`config.mk`:
```
export PLATFORM = asap7
export DESIGN_NAME = hdmi_cfg_sequencer
export DESIGN_NICKNAME = d
export VERILOG_FILES = /design/src/rtl/hdmi_cfg_pkg.sv /design/src/rtl/hdmi_cfg_rom.sv /design/src/rtl/hdmi_cfg_sequencer.sv
export SDC_FILE = /design/constraint.sdc
export NUM_CORES = 1
export LEC_CHECK = 0
export BUFFER_PORTS_ARGS = -buffer_cell BUFx2_ASAP7_75t_R
export CORE_MARGIN = 1.5
export CORE_UTILIZATION = 54
export CORNER = BC
export DETAILED_ROUTE_END_ITERATION = 12
export GPL_ROUTABILITY_DRIVEN = 0
export MAX_ROUTING_LAYER = M5
export PLACE_DENSITY_LB_ADDON = 0.2
export REMOVE_ABC_BUFFERS = 1
export SLEW_MARGIN = 20
export SYNTH_ARGS = -nofsm -noshare
export SYNTH_HDL_FRONTEND = slang
export SYNTH_SLANG_ARGS = --single-unit
```
`constraint.sdc`:
```
# times in ps, capacitances in fF
create_clock -name clk -period 235 [get_ports clk]
set_input_delay 47 -clock clk [delete_from_list [all_inputs] [get_ports clk]]
set_output_delay 47 -clock clk [all_outputs]
set_load 1 [all_outputs]
```
`src/rtl/hdmi_cfg_pkg.sv`:
```
// Shared types and the register table for the HDMI transmitter configuration sequencer.
package hdmi_cfg_pkg;

  typedef enum logic [3:0] {
    IDLE,
    SEND_DEV,
    SEND_REG,
    SEND_DATA,
    WAIT_RSP,
    NEXT,
    BACKOFF,
    DONE,
    FAIL
  } state_t;

  // Which byte of the 3-byte write is currently outstanding at the master.
  typedef enum logic [1:0] {
    BYTE_DEV,
    BYTE_REG,
    BYTE_DATA
  } byte_sel_t;

  localparam int NUM_ENTRIES = 10;

  // {register, data} pairs written in order on every pass.
  localparam logic [15:0] CFG_TABLE [NUM_ENTRIES] = '{
    16'h4110, 16'h9803, 16'h9AE0, 16'h9C30, 16'h9D61,
    16'hA2A4, 16'hA3A4, 16'hE0D0, 16'hF900, 16'h1500
  };

endpackage

```
`src/rtl/hdmi_cfg_rom.sv`:
```
// Combinational lookup of one {register, data} table entry; out-of-range indices read as zero.
module hdmi_cfg_rom
  import hdmi_cfg_pkg::*;
(
  input  logic [3:0] idx,
  output logic [7:0] reg_addr,
  output logic [7:0] reg_data
);

  always_comb begin
    reg_addr = '0;
    reg_data = '0;
    if (int'(idx) < NUM_ENTRIES) begin
      {reg_addr, reg_data} = CFG_TABLE[idx];
    end
  end

endmodule

```
`src/rtl/hdmi_cfg_sequencer.sv`:
```
// Walks the configuration table and writes each entry to the HDMI transmitter through an
// external I2C byte master, with per-entry NACK retry/backoff and hot-plug restart.
module hdmi_cfg_sequencer
  import hdmi_cfg_pkg::*;
#(
  parameter logic [7:0]  DEV_ADDR    = 8'h72,
  parameter int          RETRY_MAX   = 3,
  parameter logic [15:0] BACKOFF_CYC = 16'd1000
) (
  input  logic       clk,
  input  logic       rst,
  input  logic       start,
  input  logic       hpd,
  output logic       req_valid,
  input  logic       req_ready,
  output logic [7:0] req_byte,
  output logic       req_start,
  output logic       req_stop,
  input  logic       rsp_valid,
  input  logic       rsp_nack,
  output logic       busy,
  output logic       done,
  output logic       error,
  output logic [3:0] entry_idx
);

  localparam int RETRY_W = (RETRY_MAX > 0) ? $clog2(RETRY_MAX + 1) : 1;
  localparam logic [RETRY_W-1:0] RETRY_LIM = RETRY_W'(RETRY_MAX);
  localparam logic [3:0] LAST_IDX = 4'(NUM_ENTRIES - 1);

  state_t             state, state_nxt;
  byte_sel_t          sel, sel_nxt;
  logic [3:0]         idx, idx_nxt;
  logic [RETRY_W-1:0] retry, retry_nxt;
  logic [15:0]        bo_cnt, bo_cnt_nxt;
  logic               done_q, done_nxt;
  logic               err_q, err_nxt;
  logic               pend, pend_nxt;
  logic               hpd_q;
  logic               hpd_rise;
  logic               hs;
  logic               restart;
  logic               take;
  logic               bo_last;
  logic [7:0]         rom_reg, rom_data;

  hdmi_cfg_rom u_rom (
    .idx      (idx),
    .reg_addr (rom_reg),
    .reg_data (rom_data)
  );

  assign hpd_rise = hpd & ~hpd_q;
  assign hs       = req_valid & req_ready;
  // A rise arriving on the very cycle a restart point is reached counts as pending.
  assign restart  = pend | hpd_rise;
  // Zero-extended so that BACKOFF_CYC of 0 still leaves after one cycle instead of wrapping.
  assign bo_last  = ({1'b0, bo_cnt} + 17'd1) >= {1'b0, BACKOFF_CYC};

  assign busy      = (state != IDLE);
  assign done      = done_q;
  assign error     = err_q;
  assign entry_idx = idx;

  // ---- state register ----
  always_ff @(posedge clk) begin
    if (rst) begin
      state  <= IDLE;
      sel    <= BYTE_DEV;
      idx    <= '0;
      retry  <= '0;
      bo_cnt <= '0;
      done_q <= 1'b0;
      err_q  <= 1'b0;
      pend   <= 1'b0;
      hpd_q  <= 1'b0;
    end else begin
      state  <= state_nxt;
      sel    <= sel_nxt;
      idx    <= idx_nxt;
      retry  <= retry_nxt;
      bo_cnt <= bo_cnt_nxt;
      done_q <= done_nxt;
      err_q  <= err_nxt;
      pend   <= pend_nxt;
      hpd_q  <= hpd;
    end
  end

  // ---- next state and request outputs ----
  always_comb begin
    state_nxt  = state;
    sel_nxt    = sel;
    idx_nxt    = idx;
    retry_nxt  = retry;
    bo_cnt_nxt = bo_cnt;
    done_nxt   = done_q;
    err_nxt    = err_q;
    pend_nxt   = pend | (hpd_rise && (state != IDLE));
    take       = 1'b0;
    req_valid  = 1'b0;
    req_byte   = '0;
    req_start  = 1'b0;
    req_stop   = 1'b0;

    case (state)
      IDLE: begin
        if (start || hpd_rise) begin
          take = 1'b1;
        end
      end

      SEND_DEV: begin
        req_valid = 1'b1;
        req_byte  = DEV_ADDR;
        req_start = 1'b1;
        if (hs) begin
          sel_nxt   = BYTE_DEV;
          state_nxt = WAIT_RSP;
        end
      end

      SEND_REG: begin
        req_valid = 1'b1;
        req_byte  = rom_reg;
        if (hs) begin
          sel_nxt   = BYTE_REG;
          state_nxt = WAIT_RSP;
        end
      end

      SEND_DATA: begin
        req_valid = 1'b1;
        req_byte  = rom_data;
        req_stop  = 1'b1;
        if (hs) begin
          sel_nxt   = BYTE_DATA;
          state_nxt = WAIT_RSP;
        end
      end

      WAIT_RSP: begin
        if (rsp_valid) begin
          if (restart) begin
            take = 1'b1;
          end else if (rsp_nack) begin
            bo_cnt_nxt = '0;
            state_nxt  = (retry < RETRY_LIM) ? BACKOFF : FAIL;
          end else begin
            case (sel)
              BYTE_DEV: state_nxt = SEND_REG;
              BYTE_REG: state_nxt = SEND_DATA;
              default:  state_nxt = NEXT;
            endcase
          end
        end
      end

      NEXT: begin
        idx_nxt   = idx + 4'd1;
        retry_nxt = '0;
        state_nxt = (idx == LAST_IDX) ? DONE : SEND_DEV;
      end

      BACKOFF: begin
        if (restart) begin
          take = 1'b1;
        end else if (bo_last) begin
          retry_nxt = retry + 1'b1;
          state_nxt = SEND_DEV;
        end else begin
          bo_cnt_nxt = bo_cnt + 16'd1;
        end
      end

      DONE: begin
        if (restart) begin
          take = 1'b1;
        end else begin
          done_nxt  = 1'b1;
          state_nxt = IDLE;
        end
      end

      FAIL: begin
        if (restart) begin
          take = 1'b1;
        end else begin
          err_nxt   = 1'b1;
          state_nxt = IDLE;
        end
      end

      default: state_nxt = IDLE;
    endcase

    // Fresh pass from entry 0, whether from IDLE or a hot-plug restart.
    if (take) begin
      state_nxt  = SEND_DEV;
      idx_nxt    = '0;
      retry_nxt  = '0;
      bo_cnt_nxt = '0;
      done_nxt   = 1'b0;
      err_nxt    = 1'b0;
      pend_nxt   = 1'b0;
    end
  end

endmodule

```
Word-level counts from Yosys, hierarchy flattened
Memories as Yosys holds them, arrays and structs flattened.
Cells that the tools add are included.
{ "classes": {"n_addsub": 4, "n_lt_le_gt_ge": 4, "eq_ne": 28, "n_mux": 37, "bitwise": 8, "n_reduce_logical": 19} }
{ "op_table": {"columns": ["cell", "count"], "rows": [
  ["$mux W16", 7],
  ["$mux W4", 8],
  ["$pmux W16 S2", 1],
  ["$pmux W4 S6", 1],
  ["$pmux W8 S3", 1],
  ["$ne A2 B2 Y1 const B", 11],
  ["$add A16 B1 Y17 const B", 1],
  ["$ge A17 B10 Y1 const B", 1],
  ["$add A16 B1 Y16 const B", 1],
  ["$eq A4 B3 Y1 const B", 4],
  ["$mux W8", 2],
  ["$reduce_and A7 Y1", 2],
  ["$ne A3 B3 Y1 const B", 4],
  ["$mux W2", 5],
  ["$eq A4 B2 Y1 const B", 2],
  ["$eq A4 B4 Y1 const B", 2],
  ["$mux W1", 7],
  ["$pmux W2 S3", 1],
  ["$pmux W3 S2", 1],
  ["$reduce_and A6 Y1", 1],
  ["$reduce_or A3 Y1", 2],
  ["$ge A5 B5 Y1 const B", 1],
  ["$not A4 Y5", 1],
  ["$add A4 B1 Y4 const B", 1],
  ["other kinds (25)", 32]
]} }
{ "word_totals": {"ff_bits": 32, "rom_bits": 256, "inputBits": 7, "output_inout_bits": 18, "memories": 1} }
{ "mem_list": {"columns": ["name", "words", "word_bits", "read_ports", "rd_ports_with_merged_regs", "wr", "line_no", "source"], "rows": [
  ["(no name shown)", 16, 16, 1, 0, 0, "hdmi_cfg_rom.sv:14", "{reg_addr, reg_data} = CFG_TABLE[idx];"]
]} }

Depth between registers and ports, before layout
Gate-level depths: netlist (run 1).
{ "depth": {"depth_word": 8, "ltp_mapped": 8, "mapped_depth_nobuf": 6} }

By module
Synthesis (run 1) repeated with hierarchy kept, for this count alone.
{ "unflattened": {"cells_unflattened": 281, "area_unflattened_um2": 32.863} }
{ "by_module_without_submodules": {"columns": ["module", "instances", "cells_per_inst", "area_per_inst_um2"], "rows": [
  ["hdmi_cfg_sequencer", 1, 233, 28.037],
  ["hdmi_cfg_rom", 1, 48, 4.826]
]} }

Worst setup path before layout (run 1)
No wires, ideal clock.
{ "synth_path": {"path_kind": "register -> register", "from": "reg bo_cnt[0]", "to": "reg state[1]", "arrival_ps": 225.7, "required_time_ps": 224.9, "slack_ps": -0.8, "path_stages_with_launch": 8, "path_buffers": 1, "period_less_slack_ps": 235.8, "cell_sequence": "DFFHQNx1 -> OR3x2 -> OR4x1 -> OR4x1 -> AO22x2 -> BUFx6f -> OA21x2 -> OA211x2"} }
{ "synth_between": {"elab_chain_cells": 4} }
{ "synth_lines": {"columns": ["item", "line_no", "source"], "rows": [
  ["from (decl)", "hdmi_cfg_sequencer.sv:35", "logic [15:0] bo_cnt, bo_cnt_nxt;"],
  ["from (signal assigned)", "hdmi_cfg_sequencer.sv:82", "bo_cnt <= bo_cnt_nxt;"],
  ["$add A16 B1 Y17", "hdmi_cfg_sequencer.sv:58", "assign bo_last = ({1'b0, bo_cnt} + 17'd1) >= {1'b0, BACKOFF_CYC};"],
  ["$ge A17 B10 Y1", "hdmi_cfg_sequencer.sv:58", null],
  ["$ne A2 B2 Y1 (no line)", null, null],
  ["$reduce_and A7 Y1 (no line)", null, null],
  ["to (signal assigned)", "hdmi_cfg_sequencer.sv:78", "state <= state_nxt;"],
  ["to (decl)", "hdmi_cfg_sequencer.sv:31", "state_t state, state_nxt;"]
]} }
Every way passes these cells.
A chain may end at the register's enable or synchronous reset.

Worst setup path in the final report (run 1)
{ "layout_path": {"from": "reg state[1]", "to": "out req_byte[2]"} }
{ "layout_between": {"elab_chain_cells": 2} }
{ "layout_lines": {"columns": ["item", "line_no", "source"], "rows": [
  ["$eq A4 B2 Y1 or $eq A4 B1 Y1 (tied branches)", "hdmi_cfg_sequencer.sv:106", "case (state)"],
  ["$pmux W8 S3 (*)", "hdmi_cfg_sequencer.sv:106", null],
  ["to (decl)", "hdmi_cfg_sequencer.sv:16", "output logic [7:0] req_byte,"]
]} }
Every way passes the cells marked *; elsewhere a longest branch is shown, timed or not.

==> qor.tcl, run 1 <==
set qor(die-width_um) 10.9
set qor(hold_slack_ps) 23.6
set qor(report.final.setup_viol) 14
set qor(synth_xor_xnor_area_share) 0.0194
set qor(fin_crit_sh) 1.10
set qor(ys_warnings) 1
set qor(worstPathCellList) {BUFx6f -> NOR2x2 -> AND2x2 -> AND3x1 -> AO21x1 -> AO32x1 -> AO32x1 -> BUFx3}
set qor(area_delta_synth_final_pct) 28.4
set qor(synth.lib_cells_used.distinct) 33
set qor(start_util) 0.567
set qor(max_incr_delay_on_cp_ps) 46
set qor(timing.critical_path.required_ps) 188
set qor(n_fill_cell) 331
set qor(number_of_buffers_created_by_cts) 5
set qor(htree_levels) 2
set qor(postRouteAntennaNets) 0
set qor(design.core.area_um2) 59.6
set qor(number_of_rows_created_at_floorplan) 28
set qor(rsz_0062_raised_after_global_routing) {true}
set qor(detail_route.iter0.violations) 104
set qor(avg_cell_area_syn_um2) 0.115
set qor(dp_hpwl_um) 532
set qor(globalRouteOverflowTotal) 0
set qor(dieHeight_um) 10.9
set qor(wire_length_per_cell_um) 1.82
set qor(tritoncts) {built}
set qor(synth.yosys.seq_area_share) 0.276
set qor(reg2reg_from) {state[1]$_SDFFE_PP0P_}
set qor(yosys.area_share.simple) 0.342
set qor(wirelength_um) 778
set qor(finalHoldViolations) 0
set qor(critPathLaunchType) {flop}
set qor(vias) 3072
set qor(critPathMostFrequentCell) {AO32x1}
set qor(cp_max_fo) 4
set qor(insertedDiodeCount) 0
set qor(syn_inst) 293
set qor(post-route-min-period_ps) 258
set qor(clock_skew_ps) 3.50
set qor(violations) {negative setup slack}
set qor(worst_setup_path_start) {state[1]$_SDFFE_PP0P_}
set qor(preCtsSetupSlack_ps) 4.81
set qor(cts.root.buffer_cell) {BUFx2}
set qor(powerDensity_nw_per_um2) 17200
set qor(timing.max_slew.rel_slack) 0.839
set qor(tightestPinTransition_ps) 51.4
set qor(synth_compound_area_frac) 0.271
set qor(worst-endpoint-arrival_ps) 211
set qor(grt_first_pass_wirelength_um) 1210
set qor(holdCritPathClass) {primary input to flop}
set qor(timing.final.ws_setup_ps) -23.0
set qor(maxSlewViolCount) 0
set qor(synth_adder_area_share) 0
set qor(grt_start_max_net_pins) 32
set qor(cts.reportedPaths.clkPinSlew_ps) 23
set qor(maxCapViolations) 0
set qor(viasPerCell) 7.18
set qor(drc_violations_left) 0
set qor(multi_input_comb_area_um2) 21.9
set qor(cts_max_path_buffers) 2
set qor(crit_path_slowest_cell) {DFFHQNx2}
set qor(worstSkewPairLatency_ps) 38
set qor(ports) 25
set qor(vdd.ir_drop.worst_uv) 3870
set qor(yosys_register_bits) 32
set qor(holdCritStartpoint) {hpd}
set qor(mapped_area_um2) 33.8
set qor(power.leakage_nw) 34.4
set qor(sink_count_of_the_clock_tree) 32
set qor(grt_pass1_vias) 2755
set qor(tot_gr_track_use) 0.0976
set qor(number_of_iterations_in_the_first_detailed_routing_pass) 4
set qor(final_layout_size_suffix_gt1_frac) 0.446
set qor(seqCellArea_um2) 9.37
set qor(port_buffers) 24
set qor(achievable-frequency_mhz) 3880
set qor(die-area_um2) 119
set qor(outcome) {finished with violations}
set qor(number_of_nets_in_the_finished_design) 378
set qor(worst-setup-path-type) {flop to output pin}
set qor(timing.critical_path.to_type) {output pin}
set qor(synth_comb_area_leader) {simple AND/OR/NAND/NOR gates}
==> sequential cells by signal, indices dropped and copies added, names as in the netlist <==
| register | cells |
|---|---|
| state | 4 |
| sel | 2 |
| bo_cnt | 16 |
| done | 1 |
| entry_idx | 4 |
| pend | 1 |
| error | 1 |
| hpd_q | 1 |
| retry | 2 |
==> layout make-up <==
type | instances | area share
multi-input combinational | 205 | 0.504
sequential | 32 | 0.216
timing repair buffer | 89 | 0.187
inverter | 38 | 0.0393
tap | 56 | 0.0377
clock buffer | 7 | 0.0138
clock inverter | 1 | 0.00168
==> stage by stage <==
| stage | total power [W] | TNS (ps) | area, µm² | utilization | std cells |
|---|---|---|---|---|---|
| detailed placement | 0.000560 | 0 | 38.8 | 0.651 | 388 |
| finish | 0.000746 | -127 | 43.4 | 0.727 | 428 |
| global route | 0.000766 | -223 | 43.4 | 0.727 | 428 |
| global placement | 0.000559 | 0 | 38.8 | 0.651 | 388 |
| floorplan | 0.000464 | -1037 | 32.4 | - | 275 |
| CTS | 0.000713 | -185 | 42.2 | 0.708 | 417 |
==> synth_stat cells <==
cell,number,area [µm²]
INVx1,38,1.66
XNOR2x1,1,0.175
AOI211x1,1,0.175
DFFHQNx1,32,9.33
AO21x1,14,1.22
OR3x2,1,0.102
AO221x1,4,0.583
OR5x1,10,1.17
XNOR2x2,3,0.481
OR2x2,8,0.700
AND5x1,1,0.117
BUFx2,15,1.09
AND4x1,14,1.43
AOI21x1,1,0.117
AO31x2,1,0.233
BUFx6f,1,0.146
NAND2x1,10,0.875
OA211x2,9,1.05
OR3x1,19,1.66
AND3x1,26,2.27
OA22x2,1,0.146
AO32x1,17,1.98
NOR2x1,6,0.525
AOI22x1,1,0.146
AND2x2,18,1.57
AO211x2,2,0.467
NOR3x1,2,0.321
BUFx3,2,0.175
OA21x2,14,1.43
AO22x1,3,0.394
OAI21x1,9,1.05
OR4x1,8,0.816
AO22x2,1,0.146
==> timing repair <==
| item | in CTS | in global routing |
|---|---|---|
| cloned | 0 | 2 |
| hold buffers | 0 | 0 |
| setup buffers | 21 | 9 |
| pin swaps | 11 | 6 |
| setup endpoints to repair | 8 | 33 |
| resized for setup | 25 | 10 |
| endpoints found under the hold margin | 0 | 0 |
==> per-layer routing <==
layer	GRT usage	wire length, µm
M2	0.165	292
M6	-	0
M7	-	0
M4	0.0180	74
M3	0.158	391
M5	0.0203	20
==> cell usage in the layout, fill, tap and decap left out, types with 14 or more instances in the layout <==
| cell type | instances |
|---|---|
| INVx1 | 35 |
| DFFHQNx1 | 29 |
| AND4x1 | 14 |
| AO32x1 | 17 |
| AND2x2 | 15 |
| BUFx3 | 61 |
| AO21x1 | 14 |
| BUFx2 | 22 |
| OA21x2 | 14 |
| OR3x1 | 18 |
| AND3x1 | 23 |
==> cells by family after synthesis <==
group / after synthesis
and+or+nand+nor: 123
xor gates and xnor gates: 4
AOI/OAI and AO/OA: 78
buffers and inverters: 56
DFF: 32
==> report_power, final <==
part | internal, W | switching, W
Combinational | 0.000203 | 0.000177
Sequential | 0.000225 | 0.0000146
Clock | 0.0000513 | 0.0000741
Total | 0.000480 | 0.000266
==> worst max-delay path: cells and delay by family, from the launching register on <==
family	cells	cell delay, ps
buf+inv	2	29
simple gates	3	41
flops	1	46
compound gates	3	57
==> worst paths after layout <==
path                             endpoint  slack, ps  cells after the start
setup / recovery              req_byte[2]        -23                      8
hold / removal           hpd_q$_SDFF_PP0_         24                      2
setup reg to reg   bo_cnt[8]$_SDFFE_PP0P_        -13                     10
hold reg to reg   bo_cnt[12]$_SDFFE_PP0P_         45                      2
No activity file was read; power rests on OpenSTA's default activity.
==> run 2: changes to the inputs <==
BUFFER_PORTS_ARGS = -buffer_cell BUFx4_ASAP7_75t_R   (was -buffer_cell BUFx2_ASAP7_75t_R)
RECOVER_POWER = 25   (was unset)
SETUP_SLACK_MARGIN = 2.0   (was unset)
==> run 2 against run 1 <==
Non-clock buffer count shrank 4. Clock-buffer cell count rose by 1. Final cell count decreased by 0.70%. Global-route usage hardly changed. Final area up 2.9%. Largest power group unchanged. Critical endpoint is now req_byte[0]. Worst setup slack lost 2.1 ps. Hold slack better by 3.4 ps. The run still ends with negative setup slack unresolved. Highest routed layer unchanged.
==> qor.tcl, run 2 (synthesis gave the netlist of run 1 again) <==
set qor(powerDensity_nw_per_um2) 18700 ;# was 17200 nW/µm²
set qor(clock_skew_ps) 3.72 ;# was 3.50 ps
set qor(dp_hpwl_um) 544 ;# was 532 µm
set qor(worst-endpoint-arrival_ps) 213 ;# was 211 ps
set qor(wire_length_per_cell_um) 1.89 ;# was 1.82 µm
set qor(placement.cell_area_um2) 39.7 ;# was 38.8 µm²
set qor(crit_path_slowest_cell) {DFFHQNx1} ;# was DFFHQNx2
set qor(grt_first_pass_wirelength_um) 1230 ;# was 1210 µm
set qor(critPathMostFrequentCell) {AO32x1} ;# unchanged
set qor(wirelength_um) 802 ;# was 778 µm
set qor(timing.max_slew.rel_slack) 0.833 ;# was 0.839
set qor(cpLargestDelayFamily) {compound AO/OA/AOI/OAI gates} ;# unchanged
set qor(pwr-share-seq) 0.287 ;# was 0.322
set qor(port_buffers) 24 ;# unchanged
set qor(viasPerCell) 7.37 ;# was 7.18
set qor(clock_power_share) 0.211 ;# was 0.168
set qor(achievable-frequency_mhz) 3850 ;# was 3880 MHz
set qor(rsz_0062_raised_after_global_routing) {true} ;# unchanged
set qor(globalRouteOverflowTotal) 0 ;# unchanged
set qor(vias) 3131 ;# was 3072
set qor(dieHeight_um) 10.9 ;# unchanged
set qor(ports) 25 ;# unchanged
set qor(die-width_um) 10.9 ;# unchanged
set qor(fin_cells) 425 ;# was 428
set qor(holdCritPathClass) {primary input to flop} ;# unchanged
set qor(layout.cell_area.non_filler_um2) 44.6 ;# was 43.4 µm²
set qor(seqCellArea_um2) 9.37 ;# unchanged
set qor(power.leakage_nw) 35.6 ;# was 34.4 nW
set qor(timing.critical_path.to_type) {output pin} ;# unchanged
set qor(violations) {negative setup slack} ;# unchanged
set qor(cp_max_fo) 5 ;# was 4
set qor(tot_gr_track_use) 0.0977 ;# was 0.0976
set qor(most-common-layout-cells) {BUFx3, INVx1, DFFHQNx1} ;# unchanged
set qor(cellInternalPower_w) 0.000560 ;# was 0.000480 W
set qor(number_of_rows_created_at_floorplan) 28 ;# unchanged
set qor(worstPathCellList) {AND2x4 -> AND3x2 -> AND2x2 -> AO21x1 -> AO32x1 -> AO32x1 -> BUFx4} ;# was BUFx6f -> NOR2x2 -> AND2x2 -> AND3x1 -> AO21x1 -> AO32x1 -> AO32x1 -> BUFx3
set qor(maxCapViolations) 0 ;# unchanged
set qor(tritoncts) {built} ;# unchanged
set qor(number_of_iterations_in_the_first_detailed_routing_pass) 4 ;# unchanged
set qor(start_util) 0.567 ;# unchanged
set qor(tightestPinTransition_ps) 53.4 ;# was 51.4 ps
set qor(grt_start_max_net_pins) 24 ;# was 32
set qor(critPathLaunchType) {flop} ;# unchanged
set qor(die-area_um2) 119 ;# unchanged
set qor(vdd.ir_drop.worst_uv) 5280 ;# was 3870 µV
set qor(number_of_buffers_created_by_cts) 5 ;# unchanged
set qor(worstSkewPairLatency_ps) 38 ;# about the same
set qor(switching_share) 0.328 ;# was 0.356
set qor(cts.root.buffer_cell) {BUFx2} ;# unchanged
set qor(timing.final.ws_setup_ps) -25.1 ;# was -23.0 ps
set qor(final_layout_size_suffix_gt1_frac) 0.450 ;# was 0.446
set qor(insertedDiodeCount) 0 ;# unchanged
set qor(placedCellCount) 390 ;# was 388
set qor(drc_violations_left) 0 ;# unchanged
set qor(timing.critical_path.required_ps) 188 ;# about the same
set qor(maxSlewViolCount) 0 ;# unchanged
set qor(p_comb_frac) 0.502 ;# was 0.510
set qor(grt_pass1_vias) 2754 ;# was 2755
set qor(outcome) {finished with violations} ;# unchanged
set qor(post-route-min-period_ps) 260 ;# was 258 ps
set qor(n_fill_cell) 301 ;# was 331
set qor(worstPathBufferInverterCount) 1 ;# was 2
set qor(cts_max_path_buffers) 2 ;# unchanged
set qor(detail_route.iter0.violations) 113 ;# was 104
set qor(multi_input_comb_area_um2) 22.1 ;# was 21.9 µm²
set qor(hold_slack_ps) 27.0 ;# was 23.6 ps
set qor(most_frequent_standard_cell_in_the_layout_excluding_fill_and_tap_cells) {BUFx3} ;# unchanged
set qor(htree_levels) 2 ;# unchanged
set qor(fin_crit_sh) 1.11 ;# was 1.10
set qor(largest_register_ff_count) 16 ;# unchanged
set qor(design.core.area_um2) 59.6 ;# unchanged
set qor(top_register) {bo_cnt} ;# unchanged
set qor(area_delta_synth_final_pct) 32.2 ;# was 28.4%
set qor(p_total_w) 0.000833 ;# was 0.000746 W
set qor(finalHoldViolations) 0 ;# unchanged
set qor(report.final.setup_viol) 17 ;# was 14
set qor(sink_count_of_the_clock_tree) 32 ;# unchanged
set qor(cts.reportedPaths.clkPinSlew_ps) 24 ;# was 23 ps
set qor(number_of_nets_in_the_finished_design) 375 ;# was 378
set qor(switchingPower_w) 0.000273 ;# was 0.000266 W
set qor(worst-setup-path-type) {flop to output pin} ;# unchanged
set qor(max_incr_delay_on_cp_ps) 44 ;# was 46 ps
set qor(postRouteAntennaNets) 0 ;# unchanged
==> run 2: cell types whose count changed in the layout (fill, tap and decap cells not counted), moves of 8 or more <==
cell	delta
BUFx4	+24
BUFx3	-21
BUFx2	-14
BUFx6f	+8
==> run 2: path summary, 6_finish.rpt <==
path | slack (ps) | start | to | cells after the start
worst max register to register | -7 | state[1]$_SDFFE_PP0P_ | state[2]$_SDFFE_PP0P_ | 10
worst min-delay path | 27 | hpd | hpd_q$_SDFF_PP0_ | 2
worst min register to register | 45 | bo_cnt[15]$_SDFFE_PP0P_ | bo_cnt[15]$_SDFFE_PP0P_ | 2
worst max-delay path | -25 | state[2]$_SDFFE_PP0P_ | req_byte[0] | 7
==> run 2: what timing repair did <==
action                                  in CTS  in global routing
pin swaps                                    3                 17
cloned                                       1                  2
endpoints found under the setup margin       8                 15
setup buffers                               12                 12
resized for setup                           14                 27
hold buffers                                 0                  0
==> run 2: area by class of cell <==
| class | instances | area share |
|---|---|---|
| inverters | 38 | 0.0382 |
| repair buffers | 85 | 0.197 |
| well taps | 56 | 0.0366 |
| multi-input cells | 206 | 0.496 |
| flip-flops and latches | 32 | 0.210 |
| clock buffers | 8 | 0.0222 |
==> run 2: worst reg2reg max path, stage by stage, from the launching register on <==
cell and delay [ps]:
DFFHQNx2 51, BUFx2 19, BUFx6f 13, BUFx6f 13
OR4x1 28, BUFx3 16, BUFx6f 12, AND3x1 14
OAI21x1 22, AO211x2 24, AND4x1 23
==> run 2: routing by layer <==
layer	vias up	GRT usage	routed length, µm
M7	-	-	0
M6	0	-	0
M5	0	0.0182	18
M4	17	0.0186	85
M3	212	0.154	408
M2	1666	0.170	289
M1	1236	-	-
==> run 2: through the flow <==
step                worst slack (ps)  TNS [ps]   util
finish                         -25.1      -167  0.749
global placement                5.34         0  0.666
floorplan                      -73.4     -1037      -
global route                   -30.5      -247  0.749
detailed placement              4.91         0  0.666
CTS                            -21.9      -125  0.710
==> run 2: power groups by stage <==
stage | logic (W) | registers [W] | clock network [W]
final | 0.000418 | 0.000239 | 0.000176
after global routing | 0.000433 | 0.000240 | 0.000181
after CTS | 0.000356 | 0.000236 | 0.000176
after detailed placement | 0.000330 | 0.000246 | 0
after global placement | 0.000329 | 0.000246 | 0
after floorplan | 0.000208 | 0.000255 | 0
==> run 3: changes to the inputs <==
CORE_UTILIZATION = 60   (was 54)
clock period = 320 ps   (was 235 ps; I/O delays follow)
==> run 3 against run 2 <==
The run now ends clean. Hold slack better by 16 ps. Sequential share of layout area is 3.6 points higher. Critical endpoint unchanged. Final cell count is 14% lower. Worst setup slack better by 34 ps. Register-to-register slack better by 56 ps. Critical path type unchanged. Clock-buffer cell count is 1 lower. Largest cell class unchanged. Combinational power is 47% lower.
==> qor.tcl, run 3 (synthesis gave the netlist of run 1 again) <==
set qor(preCtsSetupSlack_ps) 42.3 ;# was 4.91 ps
set qor(achievable-frequency_mhz) 3210
set qor(worst-setup-path-type) {flop to output pin} ;# unchanged
set qor(dp_hpwl_um) 470 ;# was 544 µm
set qor(number_of_iterations_in_the_first_detailed_routing_pass) 4 ;# unchanged
set qor(rsz_0062_raised_after_global_routing) {false} ;# was true
set qor(cts_max_path_buffers) 2 ;# unchanged
set qor(maxCapViolations) 0 ;# unchanged
set qor(die-width_um) 10.5 ;# was 10.9 µm
set qor(number_of_nets_in_the_finished_design) 319 ;# was 375
set qor(clock_skew_ps) 3.51 ;# was 3.72 ps
set qor(timing.critical_path.to_type) {output pin} ;# unchanged
set qor(wire_length_per_cell_um) 1.80 ;# was 1.89 µm
set qor(design.core.area_um2) 54.3 ;# was 59.6 µm²
set qor(htree_levels) 2 ;# unchanged
set qor(timing.critical_path.required_ps) 256 ;# was 188 ps
set qor(finalHoldViolations) 0 ;# unchanged
set qor(top_register) {bo_cnt} ;# unchanged
set qor(totalNegativeSetupSlack_ps) 0 ;# was -167 ps
set qor(largest_register_ff_count) 16 ;# unchanged
set qor(tightestPinTransition_ps) 72.2 ;# was 53.4 ps
set qor(number_of_buffers_created_by_cts) 5 ;# unchanged
set qor(timing.final.ws_setup_ps) 8.84 ;# was -25.1 ps
set qor(most_frequent_standard_cell_in_the_layout_excluding_fill_and_tap_cells) {INVx1} ;# was BUFx3
set qor(ports) 25 ;# unchanged
set qor(clock_power_share) 0.239 ;# was 0.211
set qor(vias) 2815 ;# was 3131
set qor(maxSlewViolCount) 0 ;# unchanged
set qor(grt_start_max_net_pins) 38 ;# was 24
set qor(cellInternalPower_w) 0.000346 ;# was 0.000560 W
set qor(outcome) {completed} ;# was finished with violations
set qor(die-area_um2) 110 ;# was 119 µm²
set qor(globalRouteOverflowTotal) 0 ;# unchanged
set qor(p_comb_frac) 0.421 ;# was 0.502
set qor(final_layout_size_suffix_gt1_frac) 0.310 ;# was 0.450
set qor(grt_pass1_vias) 2565 ;# was 2754
set qor(most-common-layout-cells) {INVx1, DFFHQNx1, AND3x1} ;# was BUFx3, INVx1, DFFHQNx1
set qor(switching_share) 0.345 ;# was 0.328
set qor(insertedDiodeCount) 0 ;# unchanged
set qor(n_fill_cell) 302 ;# was 301
set qor(vdd.ir_drop.worst_uv) 3800 ;# was 5280 µV
set qor(post_cts_hold_buffer_count) 0 ;# unchanged
set qor(power.leakage_nw) 25.5 ;# was 35.6 nW
set qor(critPathLaunchType) {flop} ;# unchanged
set qor(area_delta_synth_final_pct) 12.3 ;# was 32.2%
set qor(pwr-share-seq) 0.340 ;# was 0.287
set qor(port_buffers) 24 ;# unchanged
set qor(postRouteAntennaNets) 0 ;# unchanged
set qor(report.final.setup_viol) 0 ;# was 17
set qor(number_of_rows_created_at_floorplan) 27 ;# was 28
set qor(tot_gr_track_use) 0.0939 ;# was 0.0977
set qor(timing.max_slew.rel_slack) 0.774 ;# was 0.833
set qor(dieHeight_um) 10.5 ;# was 10.9 µm
set qor(viasPerCell) 7.67 ;# was 7.37
set qor(start_util) 0.622 ;# was 0.567
set qor(tritoncts) {built} ;# unchanged
set qor(wirelength_um) 660 ;# was 802 µm
set qor(powerDensity_nw_per_um2) 13900 ;# was 18700 nW/µm²
set qor(detail_route.iter0.violations) 103 ;# was 113
set qor(switchingPower_w) 0.000182 ;# was 0.000273 W
set qor(fin_crit_sh) 0.972
set qor(post-route-min-period_ps) 311
set qor(cp_max_fo) 14 ;# was 5
set qor(sink_count_of_the_clock_tree) 32 ;# unchanged
set qor(drc_violations_left) 0 ;# unchanged
set qor(worstSkewPairLatency_ps) 39 ;# was 38 ps
set qor(cts.root.buffer_cell) {BUFx2} ;# unchanged
set qor(grt_first_pass_wirelength_um) 1080 ;# was 1230 µm
set qor(cts.reportedPaths.clkPinSlew_ps) 26 ;# was 24 ps
set qor(holdCritPathClass) {primary input to flop} ;# unchanged
set qor(worst-endpoint-arrival_ps) 247 ;# was 213 ps
-- run 3: what timing repair did --
item,CTS,global route
gates resized for setup,1,0
setup buffers,0,0
setup endpoints to repair,2,0
-- run 3: path summary, 6_finish.rpt --
path	startpoint	end	slack, ps	cells past startpoint
hold reg to reg	bo_cnt[12]$_SDFFE_PP0P_	bo_cnt[12]$_SDFFE_PP0P_	45	2
setup reg to reg	state[0]$_SDFFE_PP0P_	bo_cnt[8]$_SDFFE_PP0P_	49	7
hold / removal	hpd	hpd_q$_SDFF_PP0_	43	2
setup / recovery	state[3]$_SDFFE_PP0P_	req_byte[0]	9	7
-- run 3: critical path, stage by stage, from the launching register on --
cell	delay (ps)
DFFHQNx1	53
AND2x2	30
AND3x2	28
AND2x2	21
AO21x1	15
AO32x1	21
AO32x1	21
BUFx4	18
-- run 3: power groups by stage --
stage               combinational (W)  sequential (W)  clock (W)
floorplan                    0.000153        0.000187          0
global placement             0.000220        0.000185          0
detailed placement           0.000221        0.000185          0
CTS                          0.000222        0.000179   0.000127
global route                 0.000230        0.000180   0.000131
finish                       0.000222        0.000179   0.000126
-- run 3: area by class of cell --
cell class / count / area [µm²] / share of cell area
well taps: 54 / 1.57 / 0.0415
inverters: 38 / 1.66 / 0.0438
repair buffers: 30 / 3.03 / 0.0800
clock inverters: 1 / 0.102 / 0.00269
multi-input cells: 205 / 21.4 / 0.564
clock buffers: 7 / 0.831 / 0.0219
flip-flops and latches: 32 / 9.33 / 0.246
-- run 3: routing by layer --
layer  part of all wire  up-vias  wire [µm]  global-route usage
M1                    -     1122          -                   -
M7                    0        -          0                   -
M5                0.017        0         11              0.0162
M2                 0.39     1515        258               0.164
M4                0.083       15         55              0.0183
M6                    0        0          0                   -
M3                 0.51      163        335               0.149
-- run 3: stage by stage --
step | instances | util | power [W] | cell area, µm² | hold slack (ps)
detailed placement | 359 | 0.680 | 0.000407 | 37.0 | 43.9
global route | 367 | 0.698 | 0.000541 | 37.9 | 41.5
floorplan | 275 | - | 0.000340 | 32.4 | 41.9
global placement | 359 | 0.680 | 0.000405 | 37.0 | 43.2
finish | 367 | 0.698 | 0.000528 | 37.9 | 43.1
CTS | 367 | 0.698 | 0.000528 | 37.9 | 42.4
